This design was run with modified .lib files in place of the original ASAP7 PDK's. Gate delays, capacitances and power were changed (see the excerpt below), so these are not the results of the original ASAP7. The PDK's .lef, .gds and wire RC files are unchanged.

## config.mk

```make
export PLATFORM = asap7
export DESIGN_NAME = alu_arbiter
export DESIGN_NICKNAME = d
export VERILOG_FILES = /design/src/rtl/alu_arbiter.sv
export SDC_FILE = /design/constraint.sdc
export NUM_CORES = 1
export LEC_CHECK = 0
export ABC_AREA = 1
export BC_NLDM_LIB_FILES = /design/modified/asap7sc7p5t_AO_RVT_FF_nldm_211120.lib /design/modified/asap7sc7p5t_INVBUF_RVT_FF_nldm_220122.lib /design/modified/asap7sc7p5t_OA_RVT_FF_nldm_211120.lib /design/modified/asap7sc7p5t_SIMPLE_RVT_FF_nldm_211120.lib /design/modified/asap7sc7p5t_SEQ_RVT_FF_nldm_220123.lib
export BUFFER_PORTS_ARGS = -buffer_cell BUFx2_ASAP7_75t_R
export CORE_ASPECT_RATIO = 2
export CORE_MARGIN = 1
export CORE_UTILIZATION = 45
export CORNER = BC
export CTS_CLUSTER_SIZE = 8
export DETAILED_ROUTE_END_ITERATION = 10
export GPL_TIMING_DRIVEN = 1
export PLACE_DENSITY = 0.82
export SLEW_MARGIN = 5
export SYNTH_ARGS = -nofsm -noshare
export SYNTH_HDL_FRONTEND = slang
export SYNTH_SLANG_ARGS = --single-unit
```

## constraint.sdc

```tcl
# times in ps, capacitances in fF
create_clock -name clk -period 340 [get_ports clk]
set_input_delay 68 -clock clk [delete_from_list [all_inputs] [get_ports clk]]
set_output_delay 68 -clock clk [all_outputs]
set_load 1 [all_outputs]
```

## src/rtl/alu_arbiter.sv

```systemverilog
// Two-requester front end for a shared combinational ALU: arbitration, operand capture, registered response.
// Optional macro ALU_ARB_FIXED_PRI_EN selects fixed priority (requester 0 wins) instead of round-robin.
module alu_arbiter #(
  parameter int unsigned DATA_W = 32
) (
  input  logic              clk,
  input  logic              reset,
  input  logic              req0_valid,
  output logic              req0_ready,
  input  logic [3:0]        req0_ctrl,
  input  logic [DATA_W-1:0] req0_a,
  input  logic [DATA_W-1:0] req0_b,
  input  logic [4:0]        req0_shamt,
  input  logic              req1_valid,
  output logic              req1_ready,
  input  logic [3:0]        req1_ctrl,
  input  logic [DATA_W-1:0] req1_a,
  input  logic [DATA_W-1:0] req1_b,
  input  logic [4:0]        req1_shamt,
  output logic              rsp0_valid,
  input  logic              rsp0_ready,
  output logic              rsp1_valid,
  input  logic              rsp1_ready,
  output logic [DATA_W-1:0] rsp_result,
  output logic              rsp_zero,
  output logic [3:0]        alu_ctrl,
  output logic [DATA_W-1:0] alu_in1,
  output logic [DATA_W-1:0] alu_in2,
  output logic [4:0]        alu_shamt,
  input  logic [DATA_W-1:0] alu_result,
  input  logic              alu_zero,
  output logic              busy
);

  typedef enum logic [1:0] {
    IDLE = 2'd0,
    EXEC = 2'd1,
    RESP = 2'd2
  } state_t;

  state_t state;
  logic   gnt_id;
  logic   winner_c;
  logic   idle_c;
  logic   done_c;

`ifndef ALU_ARB_FIXED_PRI_EN
  logic   rr_ptr;
`endif

  // Winner selection: a lone valid requester always wins; ties go to the preferred one.
  always_comb begin
    winner_c = 1'b0;
`ifdef ALU_ARB_FIXED_PRI_EN
    winner_c = !req0_valid;
`else
    if (req0_valid && req1_valid) begin
      winner_c = rr_ptr;
    end else begin
      winner_c = !req0_valid;
    end
`endif
  end

  assign idle_c     = (state == IDLE) && !reset;
  assign req0_ready = idle_c && req0_valid && !winner_c;
  assign req1_ready = idle_c && req1_valid && winner_c;
  assign done_c     = (state == RESP) && (gnt_id ? rsp1_ready : rsp0_ready);
  assign busy       = (state != IDLE);

  always_ff @(posedge clk) begin
    if (reset) begin
      state      <= IDLE;
      gnt_id     <= 1'b0;
      alu_ctrl   <= '0;
      alu_in1    <= '0;
      alu_in2    <= '0;
      alu_shamt  <= '0;
      rsp_result <= '0;
      rsp_zero   <= 1'b0;
      rsp0_valid <= 1'b0;
      rsp1_valid <= 1'b0;
`ifndef ALU_ARB_FIXED_PRI_EN
      rr_ptr     <= 1'b0;
`endif
    end else begin
      case (state)
        IDLE: begin
          if (req0_ready || req1_ready) begin
            gnt_id    <= winner_c;
            alu_ctrl  <= winner_c ? req1_ctrl  : req0_ctrl;
            alu_in1   <= winner_c ? req1_a     : req0_a;
            alu_in2   <= winner_c ? req1_b     : req0_b;
            alu_shamt <= winner_c ? req1_shamt : req0_shamt;
            state     <= EXEC;
          end
        end
        EXEC: begin
          rsp_result <= alu_result;
          rsp_zero   <= alu_zero;
          rsp0_valid <= !gnt_id;
          rsp1_valid <= gnt_id;
          state      <= RESP;
        end
        RESP: begin
          // Result stays put until the granted requester consumes it.
          if (done_c) begin
            rsp0_valid <= 1'b0;
            rsp1_valid <= 1'b0;
`ifndef ALU_ARB_FIXED_PRI_EN
            rr_ptr     <= !gnt_id;
`endif
            state      <= IDLE;
          end
        end
        default: state <= IDLE;
      endcase
    end
  end

endmodule

```

## asap7_excerpts/config.mk

```make
# Excerpt of asap7/config.mk
# The design's config.mk overrides what is set with ?=.
export DONT_USE_CELLS          = *x1p*_ASAP7* *xp*_ASAP7*
export DONT_USE_CELLS          += SDF* ICG*
export IO_PLACER_H             ?= M4
export IO_PLACER_V             ?= M5
export PLACE_DENSITY ?= 0.60
export MIN_ROUTING_LAYER       ?= M2
export MIN_CLK_ROUTING_LAYER   ?= M4
export MAX_ROUTING_LAYER       ?= M7
```

## asap7_excerpts/tech.lef

```lef
# Excerpt of asap7/lef/asap7_tech_1x_201209.lef
LAYER M1
  TYPE ROUTING ;
  DIRECTION VERTICAL ;
  PITCH 0.036 ;
  WIDTH 0.018 ;
END M1
LAYER M2
  TYPE ROUTING ;
  DIRECTION HORIZONTAL ;
  WIDTH 0.018 ;
  PITCH 0.045 0.036 ;
END M2
LAYER M3
  TYPE ROUTING ;
  DIRECTION VERTICAL ;
  PITCH 0.036 ;
  WIDTH 0.018 ;
END M3
LAYER M4
  TYPE ROUTING ;
  DIRECTION HORIZONTAL ;
  PITCH 0.048 ;
  WIDTH 0.024 ;
END M4
LAYER M5
  TYPE ROUTING ;
  DIRECTION VERTICAL ;
  PITCH 0.048 ;
  WIDTH 0.024 ;
END M5
LAYER M6
  TYPE ROUTING ;
  DIRECTION HORIZONTAL ;
  PITCH 0.064 ;
  WIDTH 0.032 ;
END M6
LAYER M7
  TYPE ROUTING ;
  DIRECTION VERTICAL ;
  PITCH 0.064 ;
  WIDTH 0.032 ;
  TYPE ROUTING ;
  DIRECTION VERTICAL ;
END M7
# Excerpt of asap7/lef/asap7sc7p5t_28_R_1x_220121a.lef
SITE asap7sc7p5t
  CLASS CORE ;
  SIZE 0.054 BY 0.270 ;
END asap7sc7p5t
```

## asap7_excerpts/setRC.tcl

```tcl
# Excerpt of asap7/setRC.tcl
# Resistance in kohm and capacitance in fF, per um of wire. Final timing uses extracted values instead.
set_layer_rc -layer M2 -resistance 4.62311E-02 -capacitance 1.84542E-01
set_layer_rc -layer M3 -resistance 3.63251E-02 -capacitance 1.53955E-01
set_layer_rc -layer M4 -resistance 2.03083E-02 -capacitance 1.89434E-01
set_layer_rc -layer M5 -resistance 1.93005E-02 -capacitance 1.71593E-01
set_layer_rc -layer M6 -resistance 1.18619E-02 -capacitance 1.76146E-01
set_layer_rc -layer M7 -resistance 1.25311E-02 -capacitance 1.47030E-01
set_wire_rc -signal -resistance 3.23151E-02 -capacitance 1.73323E-01
set_wire_rc -clock -resistance 5.13971E-02 -capacitance 1.44549E-01
```

## asap7_excerpts/modified/cells.lib

```liberty
/* Modified .lib (not the original ASAP7 values) */
/* An excerpt, not the whole library; the values are the modified ones that the flow read. Cells:
   for some kinds of gate, the type with the most total area after synthesis of the first run. Some
   cells of the worst setup path after layout of the first run are included. Delay tables are given
   for some arcs of that path, cut to the rows and columns near its slews and loads. The other
   tables are samples, cut to their first index points. Units and nominal conditions, the same in
   each file, are given once. Everything else is left out. */
/* /design/modified/asap7sc7p5t_AO_RVT_FF_nldm_211120.lib (modified) */
library (asap7sc7p5t_AO_RVT_FF_nldm_211120) {
  delay_model : table_lookup;
  capacitive_load_unit (1,ff);
  leakage_power_unit : "1pW";
  time_unit : "1ps";
  voltage_unit : "1V";
  nom_voltage : 0.77;
  lu_table_template (delay_template_7x7_x1) {
    variable_1 : input_net_transition;
    variable_2 : total_output_net_capacitance;
  }
  cell (AOI21x1_ASAP7_75t_R) {
    area : 0.11664;
    leakage_power () {
      value : 61.4024;
    }
    pin (Y) {
      direction : output;
      function : "(!A1 * !B) + (!A2 * !B)";
      timing () {
        related_pin : "A2";
        timing_sense : negative_unate;
        timing_type : combinational;
        cell_fall (delay_template_7x7_x1) {
          index_1 ("10, 20");
          index_2 ("2.88, 5.76");
          values ( \
            "10.7656, 16.1947", \
            "12.5094, 18.1112" \
          );
        }
      }
    }
    pin (A1) {
      direction : input;
      capacitance : 1.1778;
    }
    pin (A2) {
      direction : input;
      capacitance : 1.03528;
    }
    pin (B) {
      direction : input;
      capacitance : 1.17954;
    }
  }
}
/* /design/modified/asap7sc7p5t_INVBUF_RVT_FF_nldm_220122.lib (modified) */
library (asap7sc7p5t_INVBUF_RVT_FF_nldm_211120) {
  lu_table_template (delay_template_7x7_x1) {
    variable_1 : input_net_transition;
    variable_2 : total_output_net_capacitance;
  }
  cell (BUFx2_ASAP7_75t_R) {
    area : 0.0729;
    leakage_power () {
      value : 40.0102;
    }
    pin (Y) {
      direction : output;
      function : "A";
      timing () {
        related_pin : "A";
        timing_sense : positive_unate;
        timing_type : combinational;
        cell_fall (delay_template_7x7_x1) {
          index_1 ("10, 20");
          index_2 ("1.44, 2.88, 5.76");
          values ( \
            "10.3728, 11.8991, 14.5116", \
            "12.5294, 14.0618, 16.6761" \
          );
        }
      }
    }
    pin (A) {
      direction : input;
      capacitance : 0.496256;
    }
  }
  cell (INVx1_ASAP7_75t_R) {
    area : 0.04374;
    leakage_power () {
      value : 21.8529;
    }
    pin (Y) {
      direction : output;
      function : "!A";
      timing () {
        related_pin : "A";
        timing_sense : negative_unate;
        timing_type : combinational;
        cell_rise (delay_template_7x7_x1) {
          index_1 ("10, 20, 40");
          index_2 ("0.72, 1.44");
          values ( \
            "5.09206, 6.75476", \
            "6.68848, 8.89704", \
            "8.9186, 11.8474" \
          );
        }
      }
    }
    pin (A) {
      direction : input;
      capacitance : 0.758925;
    }
  }
}
/* /design/modified/asap7sc7p5t_OA_RVT_FF_nldm_211120.lib (modified) */
library (asap7sc7p5t_OA_RVT_FF_nldm_211120) {
  lu_table_template (delay_template_7x7_x1) {
    variable_1 : input_net_transition;
    variable_2 : total_output_net_capacitance;
  }
  power_lut_template (power_template_7x7_x1) {
    variable_1 : input_transition_time;
    variable_2 : total_output_net_capacitance;
  }
  cell (OAI21x1_ASAP7_75t_R) {
    area : 0.11664;
    leakage_power () {
      value : 66.8495;
    }
    pin (Y) {
      direction : output;
      function : "(!A1 * !A2) + (!B)";
      timing () {
        related_pin : "A2";
        timing_sense : negative_unate;
        timing_type : combinational;
        cell_rise (delay_template_7x7_x1) {
          index_1 ("20, 40");
          index_2 ("11.52, 23.04");
          values ( \
            "33.765, 59.1883", \
            "37.8088, 63.2638" \
          );
        }
      }
      internal_power () {
        related_pin : "B";
        when : "(!A1 * A2)";
        rise_power (power_template_7x7_x1) {
          index_1 ("5, 10, 20");
          index_2 ("0.72, 1.44");
          values ( \
            "0.255549, 0.26049", \
            "0.249629, 0.25261", \
            "0.249699, 0.251962" \
          );
        }
      }
    }
    pin (A1) {
      direction : input;
      capacitance : 1.16486;
    }
    pin (A2) {
      direction : input;
      capacitance : 1.01418;
    }
    pin (B) {
      direction : input;
      capacitance : 1.29616;
    }
  }
}
/* /design/modified/asap7sc7p5t_SIMPLE_RVT_FF_nldm_211120.lib (modified) */
library (asap7sc7p5t_SIMPLE_RVT_FF_nldm_250407) {
  lu_table_template (delay_template_7x7) {
    variable_1 : input_net_transition;
    variable_2 : total_output_net_capacitance;
  }
  power_lut_template (power_template_7x7) {
    variable_1 : input_transition_time;
    variable_2 : total_output_net_capacitance;
  }
  cell (AND2x2_ASAP7_75t_R) {
    area : 0.08748;
    cell_leakage_power : 73.1116;
    leakage_power () {
      value : 73.1116;
    }
    pin (Y) {
      direction : output;
      function : "(A * B)";
      timing () {
        related_pin : "A";
        timing_sense : positive_unate;
        timing_type : combinational;
        cell_rise (delay_template_7x7) {
          index_1 ("5, 10, 20");
          index_2 ("1.44, 2.88");
          values ( \
            "12.6074, 14.7662", \
            "13.4489, 15.6056", \
            "14.9508, 17.1189" \
          );
        }
      }
    }
    pin (A) {
      direction : input;
      capacitance : 0.520285;
    }
    pin (B) {
      direction : input;
      capacitance : 0.53085;
    }
  }
  cell (NAND2x1_ASAP7_75t_R) {
    area : 0.08748;
    cell_leakage_power : 37.9719;
    leakage_power () {
      value : 37.9719;
    }
    pin (Y) {
      direction : output;
      function : "(!A) + (!B)";
      timing () {
        related_pin : "A";
        timing_sense : negative_unate;
        timing_type : combinational;
        cell_rise (delay_template_7x7) {
          index_1 ("5, 10, 20");
          index_2 ("0.72, 1.44");
          values ( \
            "7.67739, 9.65963", \
            "9.30004, 11.2941", \
            "12.1714, 14.544" \
          );
        }
      }
    }
    pin (A) {
      direction : input;
      capacitance : 1.08977;
    }
    pin (B) {
      direction : input;
      capacitance : 1.09136;
    }
  }
  cell (NOR2x1_ASAP7_75t_R) {
    area : 0.08748;
    cell_leakage_power : 38.5332;
    leakage_power () {
      value : 38.5332;
    }
    pin (Y) {
      direction : output;
      function : "(!A * !B)";
      timing () {
        related_pin : "B";
        timing_sense : negative_unate;
        timing_type : combinational;
        cell_fall (delay_template_7x7) {
          index_1 ("40, 80, 160");
          index_2 ("0.72, 1.44");
          values ( \
            "7.78134, 10.1618", \
            "9.91669, 13.0486", \
            "12.7752, 16.9043" \
          );
        }
      }
      internal_power () {
        related_pin : "B";
        rise_power (power_template_7x7) {
          index_1 ("5, 10, 20");
          index_2 ("0.72, 1.44");
          values ( \
            "0.512844, 0.524696", \
            "0.499667, 0.509495", \
            "0.497338, 0.502325" \
          );
        }
      }
    }
    pin (A) {
      direction : input;
      capacitance : 1.19838;
    }
    pin (B) {
      direction : input;
      capacitance : 1.21461;
    }
  }
}
/* /design/modified/asap7sc7p5t_SEQ_RVT_FF_nldm_220123.lib (modified) */
library (asap7sc7p5t_SEQ_RVT_FF_nldm_220123) {
  lu_table_template (delay_template_7x7) {
    variable_1 : input_net_transition;
    variable_2 : total_output_net_capacitance;
  }
  power_lut_template (passive_power_template_7x1) {
    variable_1 : input_transition_time;
  }
  cell (DFFHQNx1_ASAP7_75t_R) {
    area : 0.2916;
    leakage_power () {
      value : 126.586;
    }
    pin (QN) {
      direction : output;
      function : "IQN";
      timing () {
        related_pin : "CLK";
        timing_sense : non_unate;
        timing_type : rising_edge;
        cell_fall (delay_template_7x7) {
          index_1 ("5, 10, 20");
          index_2 ("2.88, 5.76");
          values ( \
            "41.5655, 50.4255", \
            "43.095, 51.954", \
            "45.8049, 54.6668" \
          );
        }
      }
    }
    pin (CLK) {
      direction : input;
      capacitance : 0.558551;
      internal_power () {
        when : "(!D * !QN)";
        fall_power (passive_power_template_7x1) {
          index_1 ("5, 10");
          values ( \
            "0.437963, 0.434428" \
          );
        }
      }
    }
    pin (D) {
      direction : input;
      capacitance : 0.664844;
    }
    ff (IQN,IQNN) {
      clocked_on : "CLK";
      next_state : "!D";
    }
  }
}
```

Results with the modified .lib:
# [The excerpt's cells in the synthesized netlist of the first run]
[synth_cells_by_type] cell_type="DFFHQNx1" n=112 area_um2=32.659
[synth_cells_by_type] cell_type="OAI21x1" n=222 area_um2=25.894
[synth_cells_by_type] cell_type="NOR2x1" n=154 area_um2=13.472
[synth_cells_by_type] cell_type="INVx1" n=193 area_um2=8.442
[synth_cells_by_type] cell_type="BUFx2" n=48 area_um2=3.499
[synth_cells_by_type] cell_type="AOI21x1" n=7 area_um2=0.816
[synth_cells_by_type] cell_type="NAND2x1" n=3 area_um2=0.262
[synth_cells_by_type] cell_type="AND2x2" n=2 area_um2=0.175
[synth_cells_by_type] cell_type="types not in the excerpt (6)" n=80 area_um2=7.975
[synth_cells_by_type] cell_type="total" n=821 area_um2=93.195

# [Slew, load and delay along the final worst setup path of the first run]
# Loads are pin plus wire capacitance. Wire resistance can move a delay away from a plain table lookup.
[layout_launch] kind="reg2out" launch_clk_at_ps=32.3
[layout_arcs] cell_type="DFFHQNx1" pins="CLK->QN" edges="rise->fall" input_wire_delay_ps=0.0 in_slew_ps=15.8 output_load_fF=4.91 arc_delay_ps=50.6 out_arrival_ps=82.9
[layout_arcs] cell_type="INVx1" pins="A->Y" edges="fall->rise" input_wire_delay_ps=0.6 in_slew_ps=36.3 output_load_fF=1.08 arc_delay_ps=9.9 out_arrival_ps=93.4
[layout_arcs] cell_type="AOI21x1" pins="A2->Y" edges="rise->fall" input_wire_delay_ps=0.0 in_slew_ps=11.7 output_load_fF=5.33 arc_delay_ps=15.6 out_arrival_ps=109.0
[layout_arcs] cell_type="OAI21x1" pins="A2->Y" edges="fall->rise" input_wire_delay_ps=0.3 in_slew_ps=27.0 output_load_fF=19.61 arc_delay_ps=51.6 out_arrival_ps=160.9
[layout_arcs] cell_type="NOR2x1" pins="B->Y" edges="rise->fall" input_wire_delay_ps=2.2 in_slew_ps=108.0 output_load_fF=0.57 arc_delay_ps=10.2 out_arrival_ps=173.2
[layout_arcs] cell_type="BUFx2" pins="A->Y" edges="fall->fall" input_wire_delay_ps=0.0 in_slew_ps=13.4 output_load_fF=1.72 arc_delay_ps=11.3 out_arrival_ps=184.6
[layout_path_end] arrival_time_ps=184.8 required_time_ps=272.0 path_slack_ps=87.2

Results with the modified .lib:
==> results.txt, run 1 <==
IO Port Bufs: 295
Die X: 12.2 µm
CTS tree: built
Worst Hold Margin: 39.9 ps
DR vias: 7258
Final setup violation count: 0
Register area share after synthesis: 35.0%
Fmax: 3960 MHz
Routability congestion estimate: 0.534
Area Growth Syn to Fin: 26.4%
DRT Pass-1 Iters: 4
Clk sinks: 112
Storage cell area: 32.7 µm²
Yosys cell types: 14
Drt drc: 0
Fill count: 1098
Syn Inst Count: 821
Pwr/cell area: 8600 nW/µm²
Post-CTS Setup Repair Bufs: 0
Deepest clock path buffer count: 2
Final critical-path share of the clock period: 74.4%
Share of cells above drive strength 1: 36.5%
Slew HR: 55.7%
Largest net degree at the start of global routing: 74
Vias in the first global route: 7145
Status: finished clean
Starting DRT DRC Count: 116
Total Wirelength: 2070 µm
HP Class: register to register
M2 wire length: 784 µm
Area occupied by multi-input gates: 47.7 µm²
Cts hold-fix bufs: 0
Crit path from: rr_ptr$_SDFFE_PP0P_
Worst skew pair latency: 33 ps
Grt ovf: 0
VDD IR max: 0.00346 V
RSZ-0062 raised after global routing: no
N_diodes: 0
First-pass GRT wire length: 3370 µm
FF+latch count, synth: 112
Non-filler cells, final: 1236
Worst Hold Launch: rsp0_valid$_SDFFE_PP0P_
Least-Margin Pin Slew: 142 ps
CP max-delay cell: OAI21x1
Layout Skew: 1.98 ps
CP startpoint kind: register
Clock Pin Slew Worst Setup and Hold Paths: 16 ps
DP Cell Count: 1221
Wire length on M4: 370 µm
Syn Std Cell Area: 93.2 µm²
Starting Density: 45.6%
Commonest non-fill, non-tap cells in the layout: BUFx2, OAI21x1, INVx1
Worst setup path class: register to primary output
Crit path time final: 253 ps
Total leakage power: 45.0 nW
Core footprint: 204 µm²
M3 wire length: 827 µm
Antenna-violating nets left: 0
Setup TNS: 0 ps
Reg2reg start: state[1]$_SDFFE_PP0P_
Pins Over Slew Limit: 0
CTS resizes: 0
Yosys warns: 1
Finished Core Util: 57.6%
Crit-path cells: INVx1 > AOI21x1 > OAI21x1 > NOR2x1 > BUFx2
Boundary Pins: 296
CP max stage delay: 52 ps
CP Capture Type: primary output
Endpoints failing hold: 0
Max-Cap Viols: 0
Most common cell after layout, fill and taps aside: BUFx2
CTS buffer count: 9
Final HPWL DP: 1680 µm
GRT Util Overall: 9.28%
Root buf cell: BUFx4
Mean routed wirelength per cell: 1.67 µm
Row count: 75
Syn avg cell area: 0.114 µm²
Syn_nets: 1006
Die area: 272 µm²
CP Data Arrival Time: 185 ps
Critical path required time: 272 ps
Htree depth: 3
Height of the die: 22.4 µm
Routed vias/inst: 5.87
Worst-path fanout max: 16
Nets: 1267
where the power goes:
part / switching, mW / internal (mW) / total [mW]
registers: 0.0172 / 0.343 / 0.360
logic: 0.235 / 0.150 / 0.385
clock network: 0.164 / 0.104 / 0.268
total: 0.417 / 0.596 / 1.01
cell usage after synthesis (all sizes together):
cell / instances / share of area (%)
AND2: 2 / 0.19
AO21: 2 / 0.19
AOI21: 7 / 0.88
BUF: 57 / 4.6
DFFHQN: 112 / 35
INV: 195 / 9.2
NAND2: 4 / 0.44
NOR2: 154 / 14
OA21: 66 / 7.2
OAI21: 222 / 28
cells by family (layout without fill, tap and decap cells):
group / count (synthesis) / in the layout / share of synthesized area [%]
AO/OA/AOI/OAI: 297 / 297 / 36.1
AND/OR/NAND/NOR: 160 / 160 / 15.1
buffers and inverters: 252 / 517 / 13.8
flip-flops: 112 / 112 / 35.0
worst paths after layout:
kind                            slack (ps)  cells after the start                          end
worst max-delay path                    87                      5                   req1_ready
worst min-delay path                    40                      3      rsp0_valid$_SDFFE_PP0P_
worst max register to register         126                      5  rsp_result[26]$_SDFFE_PP0P_
worst min register to register          40                      3      rsp0_valid$_SDFFE_PP0P_
worst max-delay path, delay by kind of cell (launching register included):
kind	cells	cell delay (ps)
AO/OA/AOI/OAI	2	67
buffers and inverters	2	21
flip-flops	1	51
AND/OR/NAND/NOR	1	10
metal layers:
metal	vias up	GRT usage (%)	part of all wire [%]
M1	3032	-	-
M2	3641	21.6	38
M3	489	15.5	40
M4	96	6.43	18
M5	0	2.92	4.2
M6	0	0	0
M7	-	0	0
sequential cells by signal (all words and copies together) (netlist names):
signal and cells:
state 2, alu_in2 32, rsp0_valid 1, rr_ptr 1
alu_shamt 5, rsp1_valid 1, rsp_result 32, gnt_id 1
alu_in1 32, alu_ctrl 4, rsp_zero 1
cell type report:
cell class / count / area share [%]
multi-input cells: 457 / 40.5
flip-flops and latches: 112 / 27.7
repair buffers: 307 / 19.4
inverters: 195 / 7.29
well taps: 150 / 3.71
clock buffers: 13 / 1.23
clock inverters: 2 / 0.136
stage by stage:
stage | power [mW] | worst slack, ps | cell area, µm²
floorplan | 0.630 | 143 | 93.2
global placement | 0.752 | 102 | 116
detailed placement | 0.757 | 101 | 116
CTS | 1.02 | 83.8 | 118
global route | 1.05 | 77.1 | 118
finish | 1.01 | 87.2 | 118
No activity file was read; power rests on OpenSTA's default activity.
==> inputs of run 2 (changes only) <==
--- a/config.mk
+++ b/config.mk
@@ -5,17 +5,17 @@
 export SDC_FILE = /design/constraint.sdc
 export NUM_CORES = 1
 export LEC_CHECK = 0
-export ABC_AREA = 1
+export ABC_AREA = 0
 export BC_NLDM_LIB_FILES = /design/modified/asap7sc7p5t_AO_RVT_FF_nldm_211120.lib /design/modified/asap7sc7p5t_INVBUF_RVT_FF_nldm_220122.lib /design/modified/asap7sc7p5t_OA_RVT_FF_nldm_211120.lib /design/modified/asap7sc7p5t_SIMPLE_RVT_FF_nldm_211120.lib /design/modified/asap7sc7p5t_SEQ_RVT_FF_nldm_220123.lib
 export BUFFER_PORTS_ARGS = -buffer_cell BUFx2_ASAP7_75t_R
 export CORE_ASPECT_RATIO = 2
 export CORE_MARGIN = 1
-export CORE_UTILIZATION = 45
+export CORE_UTILIZATION = 44
 export CORNER = BC
 export CTS_CLUSTER_SIZE = 8
 export DETAILED_ROUTE_END_ITERATION = 10
 export GPL_TIMING_DRIVEN = 1
-export PLACE_DENSITY = 0.82
+export PLACE_DENSITY = 0.86
 export SLEW_MARGIN = 5
 export SYNTH_ARGS = -nofsm -noshare
 export SYNTH_HDL_FRONTEND = slang
==> constraint.sdc (replaced) <==
# times in ps, capacitances in fF
create_clock -name clk -period 220 [get_ports clk]
set_input_delay 44 -clock clk [delete_from_list [all_inputs] [get_ports clk]]
set_output_delay 44 -clock clk [all_outputs]
set_load 1 [all_outputs]
Results with the modified .lib:
==> run 2 against run 1 <==
Effect of this change:
- synthesized area shrank 15%
- utilization increased by 1.8 points
- power rose by 51%
- wire length increased by 4.0%
- clock power rose by 60%
- die area decreased by 12%
- final area down 12%
- highest routed layer unchanged
==> results.txt, run 2 <==
Boundary Pins: 296
Top Registers: alu_in1: 32 flops, alu_in2: 32 flops, rsp_result: 32 flops
Fmax: 5130 MHz
Post-synth top cells: INVx1, DFFHQNx1, AO21x1
CTS buffer count: 9
Layout Skew: 3.04 ps
Deepest clock path buffer count: 2
Worst skew pair latency: 34 ps
Core footprint: 175 µm²
Drt drc: 0
Final setup violation count: 0
Final HPWL DP: 1690 µm
Endpoints failing hold: 0
Synth top area share: 41.4%
Antenna-violating nets left: 0
DP Cell Count: 1062
Largest net degree at the start of global routing: 44
Fill count: 927
Area leader, netlist: DFFHQNx1
Crit-path cells: OAI21x1 > AND3x1 > BUFx2
Nets: 1120
CP startpoint kind: register
Vias in the first global route: 6753
Cts hold-fix bufs: 0
Non-filler cells, final: 1077
Worst setup path class: register to primary output
Clock Pin Slew Worst Setup and Hold Paths: 17 ps
Routed vias/inst: 6.31
DRT Pass-1 Iters: 4
M2 wire length: 653 µm
Status: finished clean
Starting DRT DRC Count: 213
Ys async rst share: 0%
CP max stage delay: 48 ps
HP Class: input port to register
Most common cell in the netlist: INVx1
CP top delay family: flip-flops
Post-CTS Setup Repair Bufs: 0
Height of the die: 20.9 µm
Grt ovf: 0
Post-synth top flop: DFFHQNx1
Die area: 240 µm²
Storage cell area: 32.7 µm²
Register area share after synthesis: 41.4%
Area Growth Syn to Fin: 32.0%
First-pass GRT wire length: 3310 µm
Critical path required time: 176 ps
Most common cell after layout, fill and taps aside: BUFx2
IO Port Bufs: 295
Row count: 69
Max-Cap Viols: 0
Routability congestion estimate: 0.569
Clk sinks: 112
Slew HR: 78.1%
Pwr/cell area: 14700 nW/µm²
Share of cells above drive strength 1: 54.8%
Crit path time final: 195 ps
CP Capture Type: primary output
CP Data Arrival Time: 151 ps
Die X: 11.5 µm
Starting Density: 45.0%
CP max-delay cell: DFFHQNx1
CTS resizes: 0
Wire length on M4: 213 µm
CP bufs+invs: 1
VDD IR max: 0.00468 V
Syn avg cell area: 0.119 µm²
Commonest non-fill, non-tap cells in the layout: BUFx2, INVx1, DFFHQNx1
FF+latch count, synth: 112
Root buf cell: BUFx4
GRT Util Overall: 10.8%
Htree depth: 3
Pins Over Slew Limit: 0
Synth top area cells: DFFHQNx1, OA211x2, AO21x1, NAND2x1, AND2x2
Yosys cell types: 16
Worst-path fanout max: 13
Syn Inst Count: 665
Area occupied by multi-input gates: 37.1 µm²
Yosys warns: 1
N_diodes: 0
M3 wire length: 1000 µm
Total leakage power: 43.5 nW
Mean routed wirelength per cell: 2.00 µm
RSZ-0062 raised after global routing: no
Final critical-path share of the clock period: 88.7%
Total Wirelength: 2150 µm
CTS tree: built
Syn_nets: 850
DR vias: 6797
Syn Std Cell Area: 78.8 µm²
Setup TNS: 0 ps
Least-Margin Pin Slew: 70.1 ps
[run 2: changes by cell type in the layout (fill, tap and decap cells not counted), sizes merged]
cell / before / now
AND3: 0 / 1
OA21: 66 / 2
AND4: 0 / 1
OA211: 0 / 108
AOI21: 7 / 3
AND2: 2 / 75
NAND2: 4 / 77
BUF: 320 / 325
INV: 197 / 117
AO21: 2 / 111
OR3: 0 / 3
OAI21: 222 / 2
NOR2: 154 / 2
[run 2: path summary, 6_finish.rpt]
check                           from                  endpoint  slack (ps)  cells past startpoint
max              rr_ptr$_SDFFE_PP0P_                req1_ready          25                      3
max reg2reg    state[0]$_SDFFE_PP0P_  alu_in1[15]$_SDFFE_PP0P_          39                      5
min reg2reg  rsp0_valid$_SDFFE_PP0P_   rsp0_valid$_SDFFE_PP0P_          50                      3
min                            reset       rr_ptr$_SDFFE_PP0P_          16                      2
[run 2: kinds of logic after synthesis]
group / Yosys count / share of synthesized area, %
buf+inv: 168 / 11.5
compound gates: 226 / 29.3
flops: 112 / 41.4
simple gates: 159 / 17.7
[run 2: through the flow]
stage          hold slack (ps)  instance area [µm²]  setup slack (ps)  utilization [%]  total power [mW]
2_1_floorplan             50.4                 78.8              63.9                -             0.927
3_3_place_gp              49.5                  102              43.1             58.5              1.11
4_1_cts                   14.7                  104              23.3             59.4              1.54
5_1_grt                   13.7                  104              16.5             59.4              1.59
3_5_place_dp              49.9                  102              41.3             58.5              1.12
6_report                  15.7                  104              25.0             59.4              1.53
[run 2: routing by layer]
layer	GRT usage [%]	part of all wire (%)	up-vias
M5	8.60	13	0
M4	4.06	9.9	219
M2	19.0	30	3375
M1	-	-	2709
M7	0	0	-
M6	0	0	0
M3	21.6	47	494
[run 2: power breakdown]
part | total (mW) | internal [mW] | switching [mW]
sequential | 0.580 | 0.529 | 0.0507
combinational | 0.519 | 0.273 | 0.246
clock | 0.430 | 0.170 | 0.260
[run 2: area by class of cell]
type,count,area share [%]
Multi-Input combinational cell,385,35.7
Sequential cell,112,31.4
Timing Repair Buffer,313,22.6
Inverter,114,4.80
Tap cell,138,3.87
Clock buffer,12,1.42
Clock inverter,3,0.168
[run 2: worst reg2reg max path: cells and delay by family (launching register included)]
kind            cells  stage delay, ps
compound gates      2              55
buf+inv             1              17
flops               1              51
simple gates        2              57
==> inputs of run 3 (changes only) <==
--- a/config.mk
+++ b/config.mk
@@ -9,13 +9,13 @@
 export BC_NLDM_LIB_FILES = /design/modified/asap7sc7p5t_AO_RVT_FF_nldm_211120.lib /design/modified/asap7sc7p5t_INVBUF_RVT_FF_nldm_220122.lib /design/modified/asap7sc7p5t_OA_RVT_FF_nldm_211120.lib /design/modified/asap7sc7p5t_SIMPLE_RVT_FF_nldm_211120.lib /design/modified/asap7sc7p5t_SEQ_RVT_FF_nldm_220123.lib
 export BUFFER_PORTS_ARGS = -buffer_cell BUFx2_ASAP7_75t_R
 export CORE_ASPECT_RATIO = 2
-export CORE_MARGIN = 1
-export CORE_UTILIZATION = 44
+export CORE_MARGIN = 0.75
+export CORE_UTILIZATION = 45
 export CORNER = BC
 export CTS_CLUSTER_SIZE = 8
 export DETAILED_ROUTE_END_ITERATION = 10
 export GPL_TIMING_DRIVEN = 1
-export PLACE_DENSITY = 0.86
+export PLACE_DENSITY = 0.85
 export SLEW_MARGIN = 5
 export SYNTH_ARGS = -nofsm -noshare
 export SYNTH_HDL_FRONTEND = slang
==> constraint.sdc (replaced) <==
# times in ps, capacitances in fF
create_clock -name clk -period 185 [get_ports clk]
set_input_delay 37 -clock clk [delete_from_list [all_inputs] [get_ports clk]]
set_output_delay 37 -clock clk [all_outputs]
set_load 1 [all_outputs]
Results with the modified .lib:
==> run 3 against run 2 <==
Effect of this change:
- clock power rose by 12%
- sequential share of layout area about the same
- critical path type is now register to register
- die area decreased by 8.5%
- critical endpoint is now alu_in2[26]$_SDFFE_PP0P_
- largest power group unchanged
- critical path depth increased by 2
==> results.txt, run 3 (same netlist as run 2, synthesis figures left out) <==
Htree depth: 3
CP startpoint kind: register
Final setup violation count: 0
Pwr/cell area: 17200 nW/µm²
Post-route cell area: 104 µm²
Cts hold-fix bufs: 0
Starting Density: 45.3%
First-pass GRT wire length: 3150 µm
Worst setup path class: register to register
Hold path depth: 2
Wire length on M4: 183 µm
Boundary Pins: 296
Total leakage power: 43.5 nW
Max-Cap Viols: 0
CP Data Arrival Time: 202 ps
Die X: 10.9 µm
R2R Setup Slk: 15 ps
Placement-stage cell area: 102 µm²
Clock Pin Slew Worst Setup and Hold Paths: 16 ps
Hold path endpoint: rsp1_valid$_SDFFE_PP0P_
Status: finished clean
DRT Pass-1 Iters: 4
RSZ-0062 raised after global routing: no
Root buf cell: BUFx4
HP Class: input port to register
VDD IR max: 0.00582 V
Vias in the first global route: 6672
Total Wirelength: 2040 µm
Pins Over Slew Limit: 0
Worst skew pair latency: 33 ps
Mean routed wirelength per cell: 1.89 µm
Crit path from: state[0]$_SDFFE_PP0P_
Core footprint: 174 µm²
Most common cell after layout, fill and taps aside: BUFx2
Routed vias/inst: 6.23
CTS buffer count: 9
Critical R2R Capture: alu_in2[26]$_SDFFE_PP0P_
Endpoints failing hold: 0
Deepest clock path buffer count: 2
Nets: 1123
CTS tree: built
Starting DRT DRC Count: 152
Critical path required time: 217 ps
Height of the die: 20.2 µm
CP Capture Type: register
CTS resizes: 0
Layout Skew: 2.30 ps
DR vias: 6733
Worst-path fanout max: 20
Antenna-violating nets left: 0
Setup TNS: 0 ps
Routability congestion estimate: 0.573
IO Port Bufs: 295
Least-Margin Pin Slew: 85.2 ps
N_diodes: 0
Row count: 69
Slew HR: 73.4%
Reg2reg start: state[0]$_SDFFE_PP0P_
Grt ovf: 0
Largest net degree at the start of global routing: 50
Fmax: 5880 MHz
Final critical-path share of the clock period: 91.9%
Clk sinks: 112
Top Registers: alu_in1: 32 flops, alu_in2: 32 flops, rsp_result: 32 flops
Die area: 219 µm²
Crit path time final: 170 ps
R2R cell count: 5
Drt drc: 0
Post-CTS Setup Repair Bufs: 0
Worst Hold Launch: reset
GRT Util Overall: 11.0%
Area Growth Syn to Fin: 32.0%
M3 wire length: 1020 µm
M2 wire length: 652 µm
Final HPWL DP: 1590 µm
Share of cells above drive strength 1: 55.0%
Fill count: 939
Commonest non-fill, non-tap cells in the layout: BUFx2, INVx1, DFFHQNx1
[run 3: critical path, stage by stage, from the launching register on]
cell,delay (ps)
DFFHQNx1,46
NAND2x2,13
OR3x4,45
BUFx3,22
AO21x1,18
OA211x2,18
[run 3: layout make-up]
cell class / count / area [µm²] / area share [%]
clock buffers: 12 / 1.30 / 1.25
clock inverters: 3 / 0.204 / 0.196
inverters: 114 / 4.99 / 4.79
multi-input cells: 385 / 37.1 / 35.7
flip-flops and latches: 112 / 32.7 / 31.4
well taps: 138 / 4.02 / 3.87
repair buffers: 316 / 23.8 / 22.8
[run 3: per-stage QoR]
step,util (%),worst slack (ps),hold slack (ps),cells,power [mW]
detailed placement,58.8,13.2,46.6,1063,1.33
CTS,59.7,0.246,8.37,1078,1.80
global placement,58.8,13.9,46.4,1063,1.32
floorplan,-,28.9,44.4,665,1.10
global route,59.8,10.7,8.93,1080,1.85
finish,59.8,15.1,10.4,1080,1.79
[run 3: worst max path at each step]
stage | end | slack, ps | cells past startpoint
after floorplan | alu_ctrl[3]$_SDFFE_PP0P_ | 29 | 6
final | alu_in2[26]$_SDFFE_PP0P_ | 15 | 5
after global placement | alu_in2[25]$_SDFFE_PP0P_ | 14 | 5
after global routing | alu_in2[4]$_SDFFE_PP0P_ | 11 | 5
after detailed placement | alu_in1[31]$_SDFFE_PP0P_ | 13 | 5
after CTS | req0_ready | 0.2 | 3
[run 3: per-layer routing]
| layer | track usage, % | part of all wire (%) | up-vias |
|---|---|---|---|
| M7 | 0 | 0 | - |
| M6 | 0 | 0 | 0 |
| M5 | 6.57 | 9.3 | 0 |
| M4 | 3.39 | 9.0 | 188 |
| M3 | 23.5 | 50 | 477 |
| M2 | 20.4 | 32 | 3353 |
| M1 | - | - | 2715 |
[run 3: where the power goes]
| group | internal [mW] | total, mW | switching (mW) |
|---|---|---|---|
| logic | 0.327 | 0.619 | 0.292 |
| clock network | 0.173 | 0.483 | 0.310 |
| registers | 0.629 | 0.690 | 0.0605 |
| total | 1.13 | 1.79 | 0.663 |
